File: config.mk
export PLATFORM = ihp-sg13g2
export DESIGN_NAME = periph_bridge
export DESIGN_NICKNAME = d
export VERILOG_FILES = /design/src/rtl/periph_bridge_pkg.sv /design/src/rtl/periph_decode.sv /design/src/rtl/periph_bridge.sv
export SDC_FILE = /design/constraint.sdc
export NUM_CORES = 1
export LEC_CHECK = 0
export ABC_AREA = 1
export BUFFER_PORTS_ARGS = -buffer_cell sg13g2_buf_2
export CAP_MARGIN = 20
export CORE_ASPECT_RATIO = 1.4
export CORE_MARGIN = 24
export CORE_UTILIZATION = 45
export DETAILED_ROUTE_END_ITERATION = 7
export PLACE_DENSITY_LB_ADDON = 0.25
export SETUP_SLACK_MARGIN = 0.15
export SLEW_MARGIN = 20
export SYNTH_ARGS = -nofsm -noshare
export SYNTH_HDL_FRONTEND = slang
export SYNTH_SLANG_ARGS = --single-unit
export TNS_END_PERCENT = 20
File: constraint.sdc
create_clock -name clock -period 2.19 [get_ports clock]
set_input_delay 0.3285 -clock clock [delete_from_list [all_inputs] [get_ports clock]]
set_output_delay 0.3285 -clock clock [all_outputs]
set_load 0.01 [all_outputs]
File: src/rtl/periph_bridge_pkg.sv
// Shared types and constants for the peripheral bridge.
//   mem_store_type_t : store width requested by the core (none = load)
//   periph_state_t   : bridge FSM states
//   PERIPH_ERR_DATA  : load data returned on an unmapped access or timeout
//   idx_width()      : width of a slave index for a given slave count
package periph_bridge_pkg;

    typedef enum logic [2:0] {
        StoreNone,
        StoreByte,
        StoreHalf,
        StoreWord,
        StoreDouble
    } mem_store_type_t;

    typedef enum logic [1:0] {
        StIdle,
        StSetup,
        StAccess,
        StResp
    } periph_state_t;

    localparam logic [63:0] PERIPH_ERR_DATA = 64'hDEAD_BEEF_DEAD_BEEF;

    function automatic int unsigned idx_width(input int unsigned n);
        return (n > 1) ? $clog2(n) : 1;
    endfunction

endpackage

File: src/rtl/periph_decode.sv
// Combinational request decode for the peripheral bridge.
//   i_addr       : byte address from the core
//   i_store_type : store width (none = load)
//   o_mapped     : address lies inside one of the slave windows
//   o_idx        : slave index
//   o_offset     : byte offset within the slave window
//   o_wstrb      : byte-lane strobes (0 for loads)
//   o_write      : request is a store
module periph_decode
    import periph_bridge_pkg::*;
#(
    parameter logic [63:0] PERIPHERAL_BASE = 64'h2000_0000,
    parameter int unsigned NUM_SLAVES      = 4,
    parameter int unsigned SLAVE_SPAN_LOG2 = 12,
    parameter int unsigned IDX_W           = 2
) (
    input  logic [63:0]                i_addr,
    input  mem_store_type_t            i_store_type,
    output logic                       o_mapped,
    output logic [IDX_W-1:0]           o_idx,
    output logic [SLAVE_SPAN_LOG2-1:0] o_offset,
    output logic [7:0]                 o_wstrb,
    output logic                       o_write
);

    // End of the window computed in 65 bits so a window near the top of the
    // address space cannot wrap and alias low addresses.
    localparam logic [64:0] WinEnd = {1'b0, PERIPHERAL_BASE} +
                                     (65'(NUM_SLAVES) << SLAVE_SPAN_LOG2);

    logic [63:0] w_rel;

    assign w_rel    = i_addr - PERIPHERAL_BASE;
    assign o_mapped = (i_addr >= PERIPHERAL_BASE) && ({1'b0, i_addr} < WinEnd);
    assign o_idx    = IDX_W'(w_rel >> SLAVE_SPAN_LOG2);
    assign o_offset = w_rel[SLAVE_SPAN_LOG2-1:0];
    assign o_write  = (i_store_type != StoreNone);

    // Low address bits below the access size are dropped, not faulted.
    always_comb begin
        o_wstrb = 8'h00;
        case (i_store_type)
            StoreByte:   o_wstrb = 8'b1 << i_addr[2:0];
            StoreHalf:   o_wstrb = 8'b11 << {i_addr[2:1], 1'b0};
            StoreWord:   o_wstrb = 8'hF << {i_addr[2], 2'b0};
            StoreDouble: o_wstrb = 8'hFF;
            default:     o_wstrb = 8'h00;
        endcase
    end

endmodule

File: src/rtl/periph_bridge.sv
// Bridges the core's single-outstanding peripheral port to NUM_SLAVES
// APB-style slaves (setup/access phases) with a per-access timeout.
//   clock, reset             : clock, async active-low reset
//   d_addr/d_wdata/...       : core request (held until d_ready)
//   d_rdata, d_ready         : one-cycle completion pulse and load data
//   p_sel/p_enable/p_write   : slave select, access phase, write flag
//   p_addr/p_wdata/p_wstrb   : window offset, store data, byte lanes
//   p_rdata, p_ready         : per-slave read data (64 bits each) and done
//   bus_error, err_addr      : error pulse and sticky faulting address
module periph_bridge
    import periph_bridge_pkg::*;
#(
    parameter logic [63:0] PERIPHERAL_BASE = 64'h2000_0000,
    parameter int unsigned NUM_SLAVES      = 4,
    parameter int unsigned SLAVE_SPAN_LOG2 = 12,
    parameter int unsigned TIMEOUT         = 255
) (
    input  logic                       clock,
    input  logic                       reset,
    input  logic [63:0]                d_addr,
    input  logic [63:0]                d_wdata,
    input  mem_store_type_t            d_store_type,
    input  logic                       d_valid,
    output logic [63:0]                d_rdata,
    output logic                       d_ready,
    output logic [NUM_SLAVES-1:0]      p_sel,
    output logic                       p_enable,
    output logic                       p_write,
    output logic [SLAVE_SPAN_LOG2-1:0] p_addr,
    output logic [63:0]                p_wdata,
    output logic [7:0]                 p_wstrb,
    input  logic [NUM_SLAVES*64-1:0]   p_rdata,
    input  logic [NUM_SLAVES-1:0]      p_ready,
    output logic                       bus_error,
    output logic [63:0]                err_addr
);

    localparam int unsigned IdxW = idx_width(NUM_SLAVES);

    periph_state_t              r_state, w_state_next;
    logic [63:0]                r_addr, r_wdata, r_rdata, r_err_addr;
    logic [7:0]                 r_wstrb;
    logic                       r_write, r_err;
    logic [IdxW-1:0]            r_idx;
    logic [SLAVE_SPAN_LOG2-1:0] r_offset;
    logic [15:0]                r_cnt;

    logic                       w_mapped, w_write, w_slave_ready, w_timeout, w_active;
    logic [IdxW-1:0]            w_idx;
    logic [SLAVE_SPAN_LOG2-1:0] w_offset;
    logic [7:0]                 w_wstrb;
    logic [63:0]                w_slave_rdata;
    logic [16:0]                w_cnt_inc;

    periph_decode #(
        .PERIPHERAL_BASE (PERIPHERAL_BASE),
        .NUM_SLAVES      (NUM_SLAVES),
        .SLAVE_SPAN_LOG2 (SLAVE_SPAN_LOG2),
        .IDX_W           (IdxW)
    ) u_decode (
        .i_addr       (d_addr),
        .i_store_type (d_store_type),
        .o_mapped     (w_mapped),
        .o_idx        (w_idx),
        .o_offset     (w_offset),
        .o_wstrb      (w_wstrb),
        .o_write      (w_write)
    );

    assign w_slave_ready = p_ready[r_idx];
    assign w_slave_rdata = p_rdata[{r_idx, 6'd0} +: 64];
    assign w_cnt_inc     = {1'b0, r_cnt} + 17'd1;
    assign w_timeout     = (w_cnt_inc == 17'(TIMEOUT));

    always_comb begin
        w_state_next = r_state;
        case (r_state)
            StIdle:   if (d_valid) w_state_next = w_mapped ? StSetup : StResp;
            StSetup:  w_state_next = StAccess;
            // Slave completion takes priority over a coincident timeout.
            StAccess: if (w_slave_ready || w_timeout) w_state_next = StResp;
            StResp:   w_state_next = StIdle;
            default:  w_state_next = StIdle;
        endcase
    end

    always_ff @(posedge clock or negedge reset) begin
        if (!reset) begin
            r_state    <= StIdle;
            r_addr     <= '0;
            r_wdata    <= '0;
            r_rdata    <= '0;
            r_err_addr <= '0;
            r_wstrb    <= '0;
            r_write    <= 1'b0;
            r_err      <= 1'b0;
            r_idx      <= '0;
            r_offset   <= '0;
            r_cnt      <= '0;
        end else begin
            r_state <= w_state_next;
            case (r_state)
                StIdle: begin
                    if (d_valid) begin
                        r_addr   <= d_addr;
                        r_wdata  <= d_wdata;
                        r_wstrb  <= w_wstrb;
                        r_write  <= w_write;
                        r_idx    <= w_idx;
                        r_offset <= w_offset;
                        r_rdata  <= '0;
                        r_err    <= !w_mapped;
                        if (!w_mapped) r_err_addr <= d_addr;
                    end
                end
                StSetup: r_cnt <= '0;
                StAccess: begin
                    r_cnt <= w_cnt_inc[15:0];
                    if (w_slave_ready) begin
                        if (!r_write) r_rdata <= w_slave_rdata;
                    end else if (w_timeout) begin
                        r_err      <= 1'b1;
                        r_err_addr <= r_addr;
                    end
                end
                default: ;
            endcase
        end
    end

    // Bus outputs decode straight from state so reset drops them immediately.
    assign w_active  = (r_state == StSetup) || (r_state == StAccess);
    assign p_sel     = w_active ? (NUM_SLAVES'(1) << r_idx) : '0;
    assign p_enable  = (r_state == StAccess);
    assign p_write   = w_active && r_write;
    assign p_addr    = w_active ? r_offset : '0;
    assign p_wdata   = w_active ? r_wdata : '0;
    assign p_wstrb   = w_active ? r_wstrb : '0;

    assign d_ready   = (r_state == StResp);
    assign bus_error = d_ready && r_err;
    assign d_rdata   = !d_ready ? '0 : (r_err ? PERIPH_ERR_DATA : r_rdata);
    assign err_addr  = r_err_addr;

endmodule

File: ihp-sg13g2_excerpts/config.mk
# Excerpt of ihp-sg13g2/config.mk
# The design's config.mk overrides what is set with ?=.
export DONT_USE_CELLS += \
sg13g2_lgcp_1 \
sg13g2_sighold \
sg13g2_slgcp_1 \
sg13g2_dfrbp_2
export IO_PLACER_V ?= Metal2
export IO_PLACER_H ?= Metal3
export CORE_MARGIN ?= 17.5
export PLACE_DENSITY ?= 0.65
export MIN_ROUTING_LAYER    ?= Metal2
export MAX_ROUTING_LAYER    ?= Metal5
File: ihp-sg13g2_excerpts/tech.lef
# Excerpt of ihp-sg13g2/lef/sg13g2_tech.lef
LAYER Metal2
  TYPE ROUTING ;
  DIRECTION VERTICAL ;
  PITCH 0.48 ;
  WIDTH 0.20 ;
END Metal2
LAYER Metal3
  TYPE ROUTING ;
  DIRECTION HORIZONTAL ;
  PITCH 0.42 ;
  WIDTH 0.20 ;
END Metal3
LAYER Metal4
  TYPE ROUTING ;
  DIRECTION VERTICAL ;
  PITCH 0.48 ;
  WIDTH 0.20 ;
END Metal4
LAYER Metal5
  TYPE ROUTING ;
  DIRECTION HORIZONTAL ;
  PITCH 0.42 ;
  WIDTH 0.20 ;
END Metal5
# Excerpt of ihp-sg13g2/lef/sg13g2_stdcell.lef
SITE CoreSite
  CLASS CORE ;
  SIZE 0.48 BY 3.78 ;
END CoreSite
File: ihp-sg13g2_excerpts/setRC.tcl
# Excerpt of ihp-sg13g2/setRC.tcl
# kohm/um and pF/um, for estimates until the routed wires are extracted.
set_layer_rc -layer Metal2 -resistance 2.53519E-03 -capacitance 1.69121E-04
set_layer_rc -layer Metal3 -resistance 1.54329E-03 -capacitance 1.82832E-04
set_layer_rc -layer Metal4 -resistance 6.31424E-04 -capacitance 1.66454E-04
set_layer_rc -layer Metal5 -resistance 6.84051E-04 -capacitance 8.57431E-05
set_wire_rc -signal -resistance 2.07259E-03 -capacitance 1.73072E-04
set_wire_rc -clock -resistance 2.48603E-03 -capacitance 1.44812E-04
File: ihp-sg13g2_excerpts/cells.lib
/* An excerpt, not the whole library; the values are those that the flow read. It holds, for a
   selection of cell families, the type with the most total area after synthesis of the first run.
   Some cells of the worst setup path after synthesis of the first run are included. Delay tables
   are given for some arcs of that path, cut to the rows and columns near its slews and loads. Of an
   arc's conditions, only those that set its delay on the path are kept. Further tables are
   examples, with their first few index points only. Other cells, attributes and tables are omitted.
   */
/* ihp-sg13g2/lib/sg13g2_stdcell_typ_1p20V_25C.lib */
library (sg13g2_stdcell_typ_1p20V_25C) {
  delay_model : table_lookup;
  capacitive_load_unit (1,pf);
  leakage_power_unit : "1pW";
  time_unit : "1ns";
  voltage_unit : "1V";
  nom_temperature : 25;
  nom_voltage : 1.2;
  operating_conditions (sg13g2_stdcell_typ_1p20V_25C) {
    process : 1;
    temperature : 25;
    voltage : 1.2;
  }
  lu_table_template (TIMING_DELAY_7x7ds1) {
    variable_1 : input_net_transition;
    variable_2 : total_output_net_capacitance;
  }
  power_lut_template (passive_POWER_7x1ds1) {
    variable_1 : input_transition_time;
  }
  cell (sg13g2_buf_4) {
    area : 14.5152;
    pin (X) {
      direction : "output";
      function : "A";
      timing () {
        related_pin : "A";
        timing_sense : positive_unate;
        timing_type : combinational;
        cell_fall (TIMING_DELAY_7x7ds1) {
          index_1 ("0.0186, 0.0966");
          index_2 ("0.001, 0.0936");
          values ( \
            "0.0624446, 0.126646", \
            "0.0998451, 0.165055" \
          );
        }
      }
    }
    pin (A) {
      direction : "input";
      capacitance : 0.00370215;
    }
  }
  cell (sg13g2_dfrbpq_1) {
    area : 48.9888;
    cell_leakage_power : 510.516;
    pin (Q) {
      direction : "output";
      function : "IQ";
      timing () {
        related_pin : "CLK";
        timing_sense : non_unate;
        timing_type : rising_edge;
        cell_rise (TIMING_DELAY_7x7ds1) {
          index_1 ("0.0186, 0.0966, 0.174");
          index_2 ("0.001, 0.0234, 0.039");
          values ( \
            "0.156312, 0.221556, 0.264872", \
            "0.193883, 0.259702, 0.303134", \
            "0.219552, 0.28525, 0.328671" \
          );
        }
      }
    }
    pin (CLK) {
      direction : "input";
      capacitance : 0.00276968;
      internal_power () {
        rise_power (passive_POWER_7x1ds1) {
          index_1 ("0.0186, 0.0966, 0.174");
          values ( \
            "0.0110468, 0.0106605, 0.0106869" \
          );
        }
      }
    }
    pin (D) {
      direction : "input";
      capacitance : 0.00141962;
    }
    pin (RESET_B) {
      direction : "input";
      capacitance : 0.00508666;
    }
    ff (IQ,IQN) {
      clear : "RESET_B'";
      clocked_on : "CLK";
      next_state : "D";
    }
  }
  cell (sg13g2_nand2_1) {
    area : 7.2576;
    cell_leakage_power : 81.2456;
    pin (Y) {
      direction : "output";
      function : "!(A*B)";
    }
    pin (A) {
      direction : "input";
      capacitance : 0.00288593;
    }
    pin (B) {
      direction : "input";
      capacitance : 0.00297812;
    }
  }
  cell (sg13g2_nand2_2) {
    area : 10.8864;
    pin (Y) {
      direction : "output";
      function : "!(A*B)";
      timing () {
        related_pin : "A";
        timing_sense : negative_unate;
        timing_type : combinational;
        cell_rise (TIMING_DELAY_7x7ds1) {
          index_1 ("0.0186, 0.0966");
          index_2 ("0.001, 0.0468");
          values ( \
            "0.0204448, 0.0866931", \
            "0.0389719, 0.129352" \
          );
        }
      }
    }
    pin (A) {
      direction : "input";
      capacitance : 0.00559162;
    }
    pin (B) {
      direction : "input";
      capacitance : 0.00571313;
    }
  }
  cell (sg13g2_nand3_1) {
    area : 9.072;
    pin (Y) {
      direction : "output";
      function : "!(A*B*C)";
      timing () {
        related_pin : "A";
        timing_sense : negative_unate;
        timing_type : combinational;
        cell_fall (TIMING_DELAY_7x7ds1) {
          index_1 ("0.0186, 0.0966, 0.174");
          index_2 ("0.001, 0.0234");
          values ( \
            "0.0439296, 0.180243", \
            "0.0694206, 0.217081", \
            "0.0856332, 0.252329" \
          );
        }
      }
    }
    pin (A) {
      direction : "input";
      capacitance : 0.00287977;
    }
    pin (B) {
      direction : "input";
      capacitance : 0.00300949;
    }
    pin (C) {
      direction : "input";
      capacitance : 0.00297917;
    }
  }
  cell (sg13g2_nor2_2) {
    area : 10.8864;
    pin (Y) {
      direction : "output";
      function : "!(A+B)";
      timing () {
        related_pin : "A";
        timing_sense : negative_unate;
        timing_type : combinational;
        cell_rise (TIMING_DELAY_7x7ds1) {
          index_1 ("0.0186, 0.0966");
          index_2 ("0.001, 0.0234");
          values ( \
            "0.0393946, 0.106203", \
            "0.0627281, 0.136898" \
          );
        }
      }
    }
    pin (A) {
      direction : "input";
      capacitance : 0.00580332;
    }
    pin (B) {
      direction : "input";
      capacitance : 0.00560432;
    }
  }
  cell (sg13g2_o21ai_1) {
    area : 9.072;
    cell_leakage_power : 126.64;
    pin (Y) {
      direction : "output";
      function : "!((A1+A2)*B1)";
    }
    pin (A1) {
      direction : "input";
      capacitance : 0.00337155;
    }
    pin (A2) {
      direction : "input";
      capacitance : 0.0033406;
    }
    pin (B1) {
      direction : "input";
      capacitance : 0.00320963;
    }
  }
  cell (sg13g2_xnor2_1) {
    area : 14.5152;
    pin (Y) {
      direction : "output";
      function : "!(A^B)";
      timing () {
        related_pin : "B";
        timing_sense : positive_unate;
        timing_type : combinational;
        when : "A";
        cell_fall (TIMING_DELAY_7x7ds1) {
          index_1 ("0.0186, 0.0966");
          index_2 ("0.001, 0.0234, 0.039");
          values ( \
            "0.0719399, 0.16319, 0.226812", \
            "0.103958, 0.197621, 0.261463" \
          );
        }
      }
    }
    pin (A) {
      direction : "input";
      capacitance : 0.00562179;
    }
    pin (B) {
      direction : "input";
      capacitance : 0.00508831;
    }
  }
}
# Yosys cells after proc, flatten, opt, wreduce, memory -nomap -nowiden
# Cells that the tools add are included.
# W data, S select, Z words.
totals:
  regBits: 298
  output_inout_bits: 220
  word_cells: 78
classes:
  addsub: 2
  order_cmp: 3
  n_eq_ne: 15
  shift: 5
  mux: 27
  reduce_logical: 15
ops:
  columns: ["cell", "count"]
  rows:
  - ["$mux W64", 10]
  - ["$pmux W64 S2", 2]
  - ["$shiftx A256 B9 Y64", 1]
  - ["$ge A64 B30 Y1 const B", 1]
  - ["$lt A64 B30 Y1 const B", 1]
  - ["$pmux W16 S2", 1]
  - ["$pmux W8 S4", 1]
  - ["$add A16 B1 Y17 const B", 1]
  - ["$eq A17 B8 Y1 const B", 1]
  - ["$sub A14 B1 Y14 const B", 1]
  - ["$mux W12", 1]
  - ["$mux W8", 1]
  - ["$ne A2 B2 Y1 const B", 4]
  - ["$pmux W2 S4", 1]
  - ["$reduce_and A4 Y1", 2]
  - ["$shl A1 B3 Y8 const A", 1]
  - ["$shl A2 B3 Y8 const A", 1]
  - ["$shl A4 B3 Y8 const A", 1]
  - ["$eq A3 B2 Y1 const B", 2]
  - ["$mux W2", 3]
  - ["$ne A2 B1 Y1 const B", 3]
  - ["$reduce_and A5 Y1", 1]
  - ["$eq A2 B2 Y1 const B", 2]
  - ["$mux W1", 4]
  - ["15 further kinds", 20]

# Logic depth before layout (Yosys ltp)
# Gate-level depths: netlist of the first run.
depth:
  word_depth: 5
  mapped_depth: 19
  mapped_depth_nobuf: 17

# Modules after synthesis
# A second synthesis of the first run with hierarchy kept.
unflattened:
  hier_cells: 1812
  area_unflattened_um2: 27929.6
by_module_without_submodules:
  columns: ["mod", "n_inst", "cells_per_inst", "area_each_um2", "seq_area_each_um2"]
  rows:
  - ["periph_bridge", 1, 1697, 27062.3, 14598.7]
  - ["periph_decode", 1, 115, 867.3, 0.0]

# Worst setup path after synthesis of the first run
# No wires, ideal clock.
synth_timing:
  kind: "register -> register"
  startpoint: "register r_cnt[2]"
  endpoint: "register r_err_addr[13], in the netlist err_addr[13]"
  setup_ps: 119
  arrival_time_ps: 1581
  setup_slack_ps: 490
  path_stages_with_launch: 17
  path_buffers: 2
  path_cell_list: "dfrbpq_1 nand2_2 nor2_2 nand4_1 nor3_2 nand3_1 nor2_1 nand2_1 xnor2_1 nor2_2 nand3_1 nand2_2 nand2_2 buf_4 buf_8 nand2_1 nand2_1"
synth_via:
  elab_chain_len: 4
synth_rtl:
  columns: ["item", "line_no", "text"]
  rows:
  - ["from (decl)", "periph_bridge.sv:46", "logic [15:0] r_cnt;"]
  - ["from (signal assigned)", "periph_bridge.sv:118", "r_cnt <= w_cnt_inc[15:0];"]
  - ["$add A16 B1 Y17", "periph_bridge.sv:72", "assign w_cnt_inc = {1'b0, r_cnt} + 17'd1;"]
  - ["$eq A17 B8 Y1", "periph_bridge.sv:73", "assign w_timeout = (w_cnt_inc == 17'(TIMEOUT));"]
  - ["$ne A2 B1 Y1 (no source line)", null, null]
  - ["$reduce_and A5 Y1 (no source line)", null, null]
  - ["to (signal assigned)", "periph_bridge.sv:113", "if (!w_mapped) r_err_addr <= d_addr;"]
  - ["to (signal assigned)", "periph_bridge.sv:123", "r_err_addr <= r_addr;"]
  - ["to (decl)", "periph_bridge.sv:41", "logic [63:0] r_addr, r_wdata, r_rdata, r_err_addr;"]
# Every way passes these cells.
# A chain may end at the register's enable or synchronous reset.

# Worst setup path in the final report of the first run
layout_timing:
  startpoint: "register r_cnt[1]"
  endpoint: "register r_cnt[8]"
layout_via:
  elab_chain_len: 2
layout_rtl:
  columns: ["item", "line_no", "text"]
  rows:
  - ["$add A16 B1 Y17", "periph_bridge.sv:72", null]
  - ["$pmux W16 S2", "periph_bridge.sv:102", "case (r_state)"]
# Every way passes these cells.

# The excerpt's cells in the synthesized netlist of the first run
synth_cell_usage:
  columns: ["cell_type", "count", "total_area_um2"]
  rows:
  - ["dfrbpq_1", 284, 13912.8]
  - ["nand2_1", 356, 2583.7]
  - ["o21ai_1", 210, 1905.1]
  - ["nand3_1", 139, 1261.0]
  - ["xnor2_1", 5, 72.6]
  - ["nand2_2", 4, 43.5]
  - ["nor2_2", 2, 21.8]
  - ["buf_4", 1, 14.5]
  - ["types not in the excerpt (18)", 731, 6759.0]
  - ["total", 1732, 26574.0]

# Worst setup path after synthesis of the first run, arc by arc
# No wires, ideal clock.
synth_path_start:
  kind: "register -> register"
  launch_clock_arrival_ns: 0.0000
synth_path_arcs:
  columns: ["cell_type", "arc", "edges", "input_slew_ns", "load_pF", "cell_delay_ns"]
  rows:
  - ["dfrbpq_1", "CLK -> Q", "rise -> rise", 0.0000, 0.0156, 0.1899]
  - ["nand2_2", "B -> Y", "rise -> fall", 0.0733, 0.0150, 0.0835]
  - ["nor2_2", "A -> Y", "fall -> rise", 0.0621, 0.0109, 0.0838]
  - ["nand4_1", "A -> Y", "rise -> fall", 0.0687, 0.0082, 0.1333]
  - ["nor3_2", "C -> Y", "fall -> rise", 0.1315, 0.0139, 0.1379]
  - ["nand3_1", "A -> Y", "rise -> fall", 0.1357, 0.0108, 0.1462]
  - ["nor2_1", "B -> Y", "fall -> rise", 0.1269, 0.0029, 0.0763]
  - ["nand2_1", "A -> Y", "rise -> fall", 0.0631, 0.0079, 0.0754]
  - ["xnor2_1", "B -> Y", "fall -> fall", 0.0635, 0.0087, 0.1222]
  - ["nor2_2", "A -> Y", "fall -> rise", 0.0723, 0.0056, 0.0703]
  - ["nand3_1", "A -> Y", "rise -> fall", 0.0465, 0.0055, 0.0812]
  - ["nand2_2", "A -> Y", "fall -> rise", 0.0762, 0.0171, 0.0636]
  - ["nand2_2", "A -> Y", "rise -> fall", 0.0543, 0.0061, 0.0496]
  - ["buf_4", "A -> X", "fall -> fall", 0.0372, 0.0563, 0.1099]
  - ["buf_8", "A -> X", "fall -> fall", 0.0570, 0.0284, 0.0911]
  - ["nand2_1", "A -> Y", "fall -> rise", 0.0274, 0.0029, 0.0308]
  - ["nand2_1", "A -> Y", "rise -> fall", 0.0314, 0.0014, 0.0358]
synth_path_end:
  arrival_time_ns: 1.5809
  t_required_ns: 2.0708
  setup_slack_ns: 0.4900

==> results of run 1 <==
## cell families (layout without fill, tap and decap cells)
family | after synthesis | in the layout | share of synthesized area
AND/OR/NAND/NOR | 668 | 668 | 0.2024
AO/OA/AOI/OAI | 410 | 410 | 0.1491
buffers and inverters | 300 | 1115 | 0.07790
flip-flops | 284 | 284 | 0.5235
multiplexers | 64 | 64 | 0.04370
XOR/XNOR | 6 | 6 | 0.003277
## report_power, final
group	internal (W)	switching (W)
registers	0.0101	0.000743
clock network	0.00326	0.00158
logic	0.00352	0.00496
## critical path, stage by stage, from the launching register on
cell and delay (ps):
dfrbpq_1 200, nand2_2 90, nor2_2 90, nand4_1 120
buf_1 100, buf_1 60, buf_1 60, buf_1 60
buf_1 60, buf_1 70, buf_1 70, buf_1 60
buf_1 70, buf_1 70, buf_1 80, buf_1 70
buf_1 60, buf_1 70, buf_1 70, buf_1 80
nor2_2 80, inv_2 50, nor2_2 70, inv_2 40
nand3_1 40, o21ai_1 50
## placed cells by master (no fill, tap or decap), types with 64 or more instances in the layout
cell / count
nor2b_1: 85
o21ai_1: 210
inv_1: 162
nand2_1: 328
dfrbpq_1: 281
nand3_1: 139
buf_2: 631
a21oi_1: 64
buf_1: 245
a22oi_1: 135
mux2_1: 64
## routing by layer
| layer | track usage | vias to the layer above | part of all wire |
|---|---|---|---|
| Metal5 | 0.002181 | - | 0.0057 |
| Metal4 | 0.01087 | 22 | 0.059 |
| Metal3 | 0.2048 | 522 | 0.46 |
| Metal2 | 0.2983 | 7223 | 0.48 |
| Metal1 | - | 7659 | - |
## what timing repair did
item,in CTS,in global routing
pin swaps,2,12
gates resized for setup,4,88
setup buffers,17,15
hold endpoints to repair,0,0
setup endpoints to repair,38,85
## sequential cells by signal (all words and copies together), names as in the netlist
name and cells:
r_wdata 64, r_rdata 64, r_state 2, r_err 1, r_addr 64, r_wstrb 8, r_cnt 16, r_write 1
err_addr 64
## stage by stage
stage | hold WS, ps | setup slack [ps] | instances | utilization | total power, W
floorplan | 268.0 | 490.0 | 1732 | - | 0.01521
global placement | 274.7 | 190.4 | 2465 | 0.5669 | 0.01890
detailed placement | 277.6 | 122.6 | 2465 | 0.5669 | 0.01906
CTS | 211.5 | 151.3 | 2532 | 0.6076 | 0.02395
global route | 199.9 | 33.06 | 2547 | 0.6196 | 0.02537
finish | 251.2 | 149.0 | 2547 | 0.6196 | 0.02418
## how the worst min path moves through the flow
stage	to	slack [ps]	cells past startpoint
after floorplan	r_addr[14]$_DFFE_PN0P_	270	2
after global placement	err_addr[58]$_DFFE_PN0P_	270	2
after detailed placement	err_addr[59]$_DFFE_PN0P_	280	2
after CTS	r_wdata[49]$_DFFE_PN0P_	210	2
after global routing	r_wdata[49]$_DFFE_PN0P_	200	2
final	r_wdata[49]$_DFFE_PN0P_	250	2
## final cells by class
class	count	area, um^2	area share
multi-input cells	1148	10710	0.2975
clock buffers	49	2223	0.06173
repair buffers	901	8243	0.2289
clock inverters	1	10.89	0.0003024
flip-flops and latches	284	13920	0.3866
inverters	164	896.3	0.02490
==> run metrics, run 1 <==
status finished, final reports clean; Starting Density 0.4574; CP required 2330 ps; final global-route overflow total 0; wire length on Metal4 5.062 mm; top-count cell post-synth nand2_1; Worst Clk Skew 10.84 ps; DRC viols 0; Area growth, synth to finish 35.46%; vias in the first global route 15,135; GR Util All Layers 0.1264; CP endpoint r_cnt[8]$_DFFE_PN0P_; cell taking the most area after synthesis dfrbpq_1; max-fanout violation count 0; drt initial violations 967; flop-to-flop setup slack 150 ps; R2R cell count 25; cts hold-fix bufs 0; first-pass GRT wire length 120.3 mm; #FFs+latches synth 284; number of synthesis warnings 1; number of buffers created by CTS 45; post-route ant nets 0; layout net count 2,938; unrepaired setup endpoints after global routing true; Post-DP HPWL 72.16 mm; WP data arrival 2180 ps; Placer Congestion 0.7544; Clock Latency Late Sink 270 ps; Via density 6.057; Metal2 WL 40.85 mm; critical path type reg -> reg; final-report hold violation count 0; Max Fclk 490.0 MHz; DR WL/cell 33.54 um; Die H 335.6 um; Synth top area share 0.5235; post-synthesis cell count 1,732; Final period util 0.9319; initial antenna violation count 0; crit path launch type flop; Slew Limit Fails 0; Setup crit end kind flop; Total Routed Length 85.42 mm; # setup viols final 0; Clock Tree Root buf_16; Hold Crit Start d_wdata[49]; Tightest Hold Check Type in -> reg; Site Rows 75; Final TNS setup 0 ps; Power Density 671.5 nW/um^2; Mapped Avg Cell Area 15.35 um^2; Synth area leaders dfrbpq_1, nand2_1, o21ai_1; Worst-Margin Slew 275.5 ps; num ports 614; Well-Tap Cells 0; Post-synth top cells nand2_1, dfrbpq_1, o21ai_1; largest net degree at the start of global routing 9; Die Wd 253.4 um; router iterations before antenna repair 4; sequential fraction of the synthesis area 0.5235; die area 85,030 um^2; design area 36,000 um^2; Worst Setup SP r_cnt[1]$_DFFE_PN0P_; Clk pin slew, worst setup/hold paths 30 ps; number of max-cap violations 0; minimum clock period 2041 ps; syn nets 2,126; Main synth FF type dfrbpq_1; Reg-to-Reg Start r_cnt[1]$_DFFE_PN0P_; critical-path maximum fanout 4; Peak supply drop 0.01432 V; Lkg Pwr 1635 nW; number of diodes 0; CTS tree built; Filler cells 3,055; Yosys cell types 26; core box area 58,110 um^2; Worst R2R End r_cnt[8]$_DFFE_PN0P_; DP Area 32,940 um^2; via count 15,426; Mapped Area 26,580 um^2; share of cells above drive strength 1 0.2945; IO Port Bufs 613; DR WL Metal3 39.02 mm; # H-tree levels 3; relative slew slack 0.8901; clock buffer depth 3; Sink Count 284
Power figures use the tool's default switching activity.
==> inputs of run 2 (changes only) <==
--- a/config.mk
+++ b/config.mk
@@ -5,7 +5,7 @@
 export SDC_FILE = /design/constraint.sdc
 export NUM_CORES = 1
 export LEC_CHECK = 0
-export ABC_AREA = 1
+export ABC_CLOCK_PERIOD_IN_PS = 2190
 export BUFFER_PORTS_ARGS = -buffer_cell sg13g2_buf_2
 export CAP_MARGIN = 20
 export CORE_ASPECT_RATIO = 1.4
==> run metrics, run 2 <==
R2R cell count 8; number of max-cap violations 0; vias in the first global route 13,424; Starting Density 0.4568; top-count cell post-synth dfrbpq_1; IO Port Bufs 613; cell taking the most area after synthesis dfrbpq_1; Inst Count DP 1,978; final instance count without filler cells 2,028; via count 12,911; WP data arrival 2060 ps; Post-synth top cells dfrbpq_1, mux2_1, o21ai_1; number of synthesis warnings 1; Mapped Area 27,270 um^2; DRC viols 0; CTS tree built; share of cells above drive strength 1 0.3634; syn nets 1,665; most frequent cells in the layout buf_2, dfrbpq_1, mux2_1; largest net degree at the start of global routing 9; Die H 339.3 um; Sink Count 284; Hold Slack 257.2 ps; Mapped Avg Cell Area 21.46 um^2; Final Power 0.02537 W; Die Wd 256.1 um; router iterations before antenna repair 4; Well-Tap Cells 0; minimum clock period 1922 ps; first-pass GRT wire length 114.5 mm; post-synthesis cell count 1,271; Slew Limit Fails 0; final-report hold violation count 0; number of buffers created by CTS 45; Final period util 0.8774; max-fanout violation count 0; Placer Congestion 0.7045; die area 86,880 um^2; Main synth FF type dfrbpq_1; Via density 6.366; initial antenna violation count 0; Yosys cell types 36; status finished, final reports clean; Worst R2R End err_addr[19]$_DFFE_PN0P_; layout net count 2,419; Synth top area share 0.5101; Synth area leaders dfrbpq_1, mux2_1, mux4_1; Clock Latency Late Sink 260 ps; CP required 2330 ps; critical-path maximum fanout 8; main combinational cell family by area after synthesis multiplexers; multi-input logic area 11,470 um^2; post-synthesis compound-gate area fraction 0.06167; cts hold-fix bufs 0; critical path type reg -> reg; GR Util All Layers 0.1199; core box area 59,710 um^2; sequential fraction of the synthesis area 0.5101; Peak supply drop 0.01248 V; CP endpoint err_addr[19]$_DFFE_PN0P_; Worst-Margin Slew 434.4 ps; Post-DP HPWL 70.15 mm; Setup crit end kind flop; Total Routed Length 82.13 mm; Clock Tree Root buf_16; DR WL/cell 40.50 um; clock buffer depth 3; commonest non-fill, non-tap cell in the layout buf_2; Final TNS setup 0 ps; Worst Clk Skew 8.273 ps; #FFs+latches synth 284; Area growth, synth to finish 29.68%; final global-route overflow total 0; Max Fclk 520.4 MHz; # H-tree levels 3; unrepaired setup endpoints after global routing false; post-route ant nets 0; XOR/XNOR share of the synthesized area 0.0005322; Power Density 717.4 nW/um^2; Site Rows 76; crit path launch type flop; Hold Crit Start d_wdata[44]; flop-to-flop setup slack 270 ps; Worst Setup SP r_cnt[2]$_DFFE_PN0P_; number of diodes 0; Lkg Pwr 1796 nW; simple-gate share of the synthesized area 0.09607; Clk pin slew, worst setup/hold paths 20 ps; post-synthesis mux area share 0.2625; Filler cells 3,065; Tightest Hold Check Type in -> reg; drt initial violations 725; # setup viols final 0; Register Area 13,910 um^2; num ports 614; relative slew slack 0.8267; Reg-to-Reg Start r_cnt[2]$_DFFE_PN0P_
==> run 2: changes by cell type after synthesis, sizes merged, moves of 22 or more <==
cell and delta:
inv -85, a22oi -134, mux2 +190, o21ai -114, nor2b -79, mux4 +65
nor2 -34, buf -22, and2 +85, nand2 -331, nand3 -62
==> run 2: cells by family after synthesis <==
| family | count (synthesis) |
|---|---|
| AND/OR/NAND/NOR | 286 |
| XOR/XNOR | 1 |
| flip-flops | 284 |
| AO/OA/AOI/OAI | 182 |
| multiplexers | 319 |
| buffers and inverters | 199 |
==> run 2: per-layer routing <==
| metal | vias up | track usage | wire [um] |
|---|---|---|---|
| Metal1 | 6342 | - | - |
| Metal2 | 6249 | 0.3009 | 43650 |
| Metal3 | 320 | 0.1845 | 36000 |
| Metal4 | 0 | 0.005905 | 2483 |
| Metal5 | - | 0 | 0 |
==> run 2: worst min path at each step <==
stage,endpoint,slack (ps),cells past startpoint
global route,r_wdata[34]$_DFFE_PN0P_,210,2
floorplan,r_wstrb[0]$_DFFE_PN0P_,260,2
CTS,r_addr[3]$_DFFE_PN0P_,200,2
finish,r_wdata[44]$_DFFE_PN0P_,260,2
global placement,r_wstrb[3]$_DFFE_PN0P_,280,2
detailed placement,r_wstrb[3]$_DFFE_PN0P_,280,2
==> run 2: repair_timing <==
action	in CTS	in global routing
resized for setup	0	1
endpoints found under the setup margin	0	1
hold endpoints to repair	0	0
setup buffers	0	0
==> run 2: stage by stage <==
step | cell area, um^2 | setup WS, ps | utilization
2_1_floorplan | 27270 | 540.5 | -
3_3_place_gp | 33130 | 136.7 | 0.5549
3_5_place_dp | 33130 | 124.1 | 0.5549
4_1_cts | 35360 | 199.5 | 0.5923
5_1_grt | 35370 | 154.4 | 0.5923
6_report | 35370 | 268.4 | 0.5923
==> run 2: area by class of cell <==
type	instances	share of cell area
Timing Repair Buffer	827	0.2067
Clock buffer	49	0.06285
Inverter	79	0.01231
Clock inverter	1	0.0003078
Sequential cell	284	0.3934
Multi-Input combinational cell	788	0.3244
==> run 2: report_power, final <==
part / total (W) / internal [W] / switching [W]
Clock: 0.00482 / 0.00326 / 0.00157
Sequential: 0.0109 / 0.0101 / 0.000814
Combinational: 0.00960 / 0.00505 / 0.00455
Total: 0.0254 / 0.0184 / 0.00693
==> run 2: critical path, stage by stage (launching register included) <==
cell and delay (ps):
dfrbpq_1 250, and4_2 230, and4_1 250, nand4_1 140, a221oi_1 280, a21oi_2 200
buf_2 190, buf_8 120, mux2_1 130
==> inputs of run 3 (changes only) <==
--- a/config.mk
+++ b/config.mk
@@ -5,6 +5,7 @@
 export SDC_FILE = /design/constraint.sdc
 export NUM_CORES = 1
 export LEC_CHECK = 0
+export ABC_AREA = 1
 export ABC_CLOCK_PERIOD_IN_PS = 2190
 export BUFFER_PORTS_ARGS = -buffer_cell sg13g2_buf_2
 export CAP_MARGIN = 20
@@ -12,10 +13,12 @@
 export CORE_MARGIN = 24
 export CORE_UTILIZATION = 45
 export DETAILED_ROUTE_END_ITERATION = 7
+export MAX_ROUTING_LAYER = Metal4
 export PLACE_DENSITY_LB_ADDON = 0.25
 export SETUP_SLACK_MARGIN = 0.15
 export SLEW_MARGIN = 20
 export SYNTH_ARGS = -nofsm -noshare
 export SYNTH_HDL_FRONTEND = slang
+export SYNTH_HIERARCHICAL = 1
 export SYNTH_SLANG_ARGS = --single-unit
 export TNS_END_PERCENT = 20
==> run metrics, run 3 <==
layout net count 2,996; num ports 614; Peak supply drop 0.01676 V; Synth top area share 0.5227; CP required 2340 ps; Sink Count 298; Clock Latency Late Sink 270 ps; Placer Congestion 0.7867; #FFs+latches synth 298; Main synth FF type dfrbpq_1; Site Rows 77; Synth area leaders dfrbpq_1, nand2_1, a21oi_1; crit path launch type flop; Via density 5.891; IO Port Bufs 613; DR WL/cell 31.33 um; Clk pin slew, worst setup/hold paths 20 ps; Clock Tree Root buf_16; final-report hold violation count 0; # H-tree levels 3; Final TNS setup 0 ps; number of max-cap violations 0; Die H 342.8 um; first-pass GRT wire length 116.8 mm; R2R cell count 17; GR Util All Layers 0.1597; die area 88,640 um^2; Mapped Avg Cell Area 15.42 um^2; top-count cell post-synth dfrbpq_1; Mapped Area 27,930 um^2; number of diodes 0; Max Fclk 518.7 MHz; cts hold-fix bufs 0; initial antenna violation count 0; crit path cell chain nand2_2, nor2_2, nand4_1, nor3_2, nand3_1, buf_2, xnor2_1, nor2_1, nand2_1, nor2_2, nand3_1, nand2_2, nand2_2, buf_4, buf_2, nand2_1, nand2_1; Final period util 0.8804; critical path type reg -> reg; cell taking the most area after synthesis dfrbpq_1; status finished, final reports clean; Yosys cell types 27; vias in the first global route 15,528; unrepaired setup endpoints after global routing true; Die Wd 258.6 um; Starting Density 0.4565; via count 15,334; Power Density 662.3 nW/um^2; Max stage delay on crit path 200 ps; router iterations before antenna repair 5; final global-route overflow total 0; Worst Clk Skew 5.276 ps; critical-path maximum fanout 8; number of synthesis warnings 4; Well-Tap Cells 0; minimum clock period 1928 ps; Worst-Margin Slew 280.7 ps; sequential fraction of the synthesis area 0.5227; relative slew slack 0.8880; Area growth, synth to finish 31.40%; Tightest Hold Check Type in -> reg; number of buffers created by CTS 47; Min-Delay Path Depth 2; WP data arrival 2080 ps; clock buffer depth 3; core box area 61,190 um^2; post-route ant nets 0; max-fanout violation count 0; # setup viols final 0; Total Routed Length 81.55 mm; Lkg Pwr 1775 nW; DRC viols 0; share of cells above drive strength 1 0.2755; syn nets 2,206; Final Util 0.5998; post-synthesis cell count 1,812; Post-DP HPWL 68.65 mm; Slew Limit Fails 0; commonest non-fill, non-tap cell in the layout buf_2; Post-synth top cells dfrbpq_1, nand2_1, nor2_1; drt initial violations 890; slowest stage cell on the critical path dfrbpq_2; most frequent cells in the layout buf_2, dfrbpq_1, nand2_1; largest net degree at the start of global routing 9; CTS tree built; flop-to-flop setup slack 260 ps; Setup crit end kind flop
-- run 3: power breakdown --
| group | switching, W | internal [W] |
|---|---|---|
| combinational | 0.00482 | 0.00335 |
| sequential | 0.000636 | 0.0105 |
| clock | 0.00164 | 0.00332 |
| total | 0.00710 | 0.0172 |
-- run 3: worst paths after layout --
check                                              start                  endpoint
worst min-delay path                          d_wdata[8]    r_wdata[8]$_DFFE_PN0P_
min in group asynchronous                          reset   err_addr[4]$_DFFE_PN0P_
worst max register to register      r_cnt[0]$_DFFE_PN0P_  err_addr[13]$_DFFE_PN0P_
worst min register to register  err_addr[15]$_DFFE_PN0P_  err_addr[15]$_DFFE_PN0P_
worst max-delay path                r_cnt[0]$_DFFE_PN0P_  err_addr[13]$_DFFE_PN0P_
max in group asynchronous                          reset  err_addr[43]$_DFFE_PN0P_
-- run 3: area by class of cell --
type / instances / area (um^2)
Clock buffer: 50 / 2268
Multi-Input combinational cell: 1195 / 11150
Sequential cell: 298 / 14610
Inverter: 170 / 936.2
Timing Repair Buffer: 890 / 7749
Fill cell: 3305 / 24490
-- run 3: what timing repair did --
item | in CTS | in global routing
setup endpoints to repair | 123 | 99
setup buffers | 6 | 8
pin swaps | 4 | 7
gates resized for setup | 6 | 27
-- run 3: kinds of logic after synthesis --
kind of cell / Yosys count / share of synthesized area
AO/OA/AOI/OAI: 396 / 0.1370
XOR/XNOR: 7 / 0.003638
buffers and inverters: 319 / 0.07906
flip-flops: 298 / 0.5227
multiplexers: 84 / 0.05457
AND/OR/NAND/NOR: 708 / 0.2031
-- run 3: worst max-delay path: cells and delay by family (launching register included) --
| kind | cells | cell delay [ps] |
|---|---|---|
| XOR/XNOR | 1 | 100 |
| buffers and inverters | 3 | 360 |
| flip-flops | 1 | 200 |
| AND/OR/NAND/NOR | 13 | 1140 |
-- run 3: routing by layer --
layer   global-route usage  part of all wire  routed length (um)
Metal2              0.2954              0.53               43130
Metal3              0.1767              0.44               35640
Metal4            0.002719             0.034                2782
Metal5                   -                 0                   0
-- run 3: through the flow --
step	instances	instance area [um^2]	total power, W	setup WS, ps	hold slack (ps)
final	2603	36710	0.02431	262.0	251.5
after global routing	2603	36710	0.02558	104.7	198.4
after floorplan	1812	27930	0.01558	452.2	268.0
after CTS	2595	36540	0.02438	135.5	200.5
after global placement	2539	34220	0.01917	155.2	276.3
after detailed placement	2539	34220	0.01935	-4.152	281.5
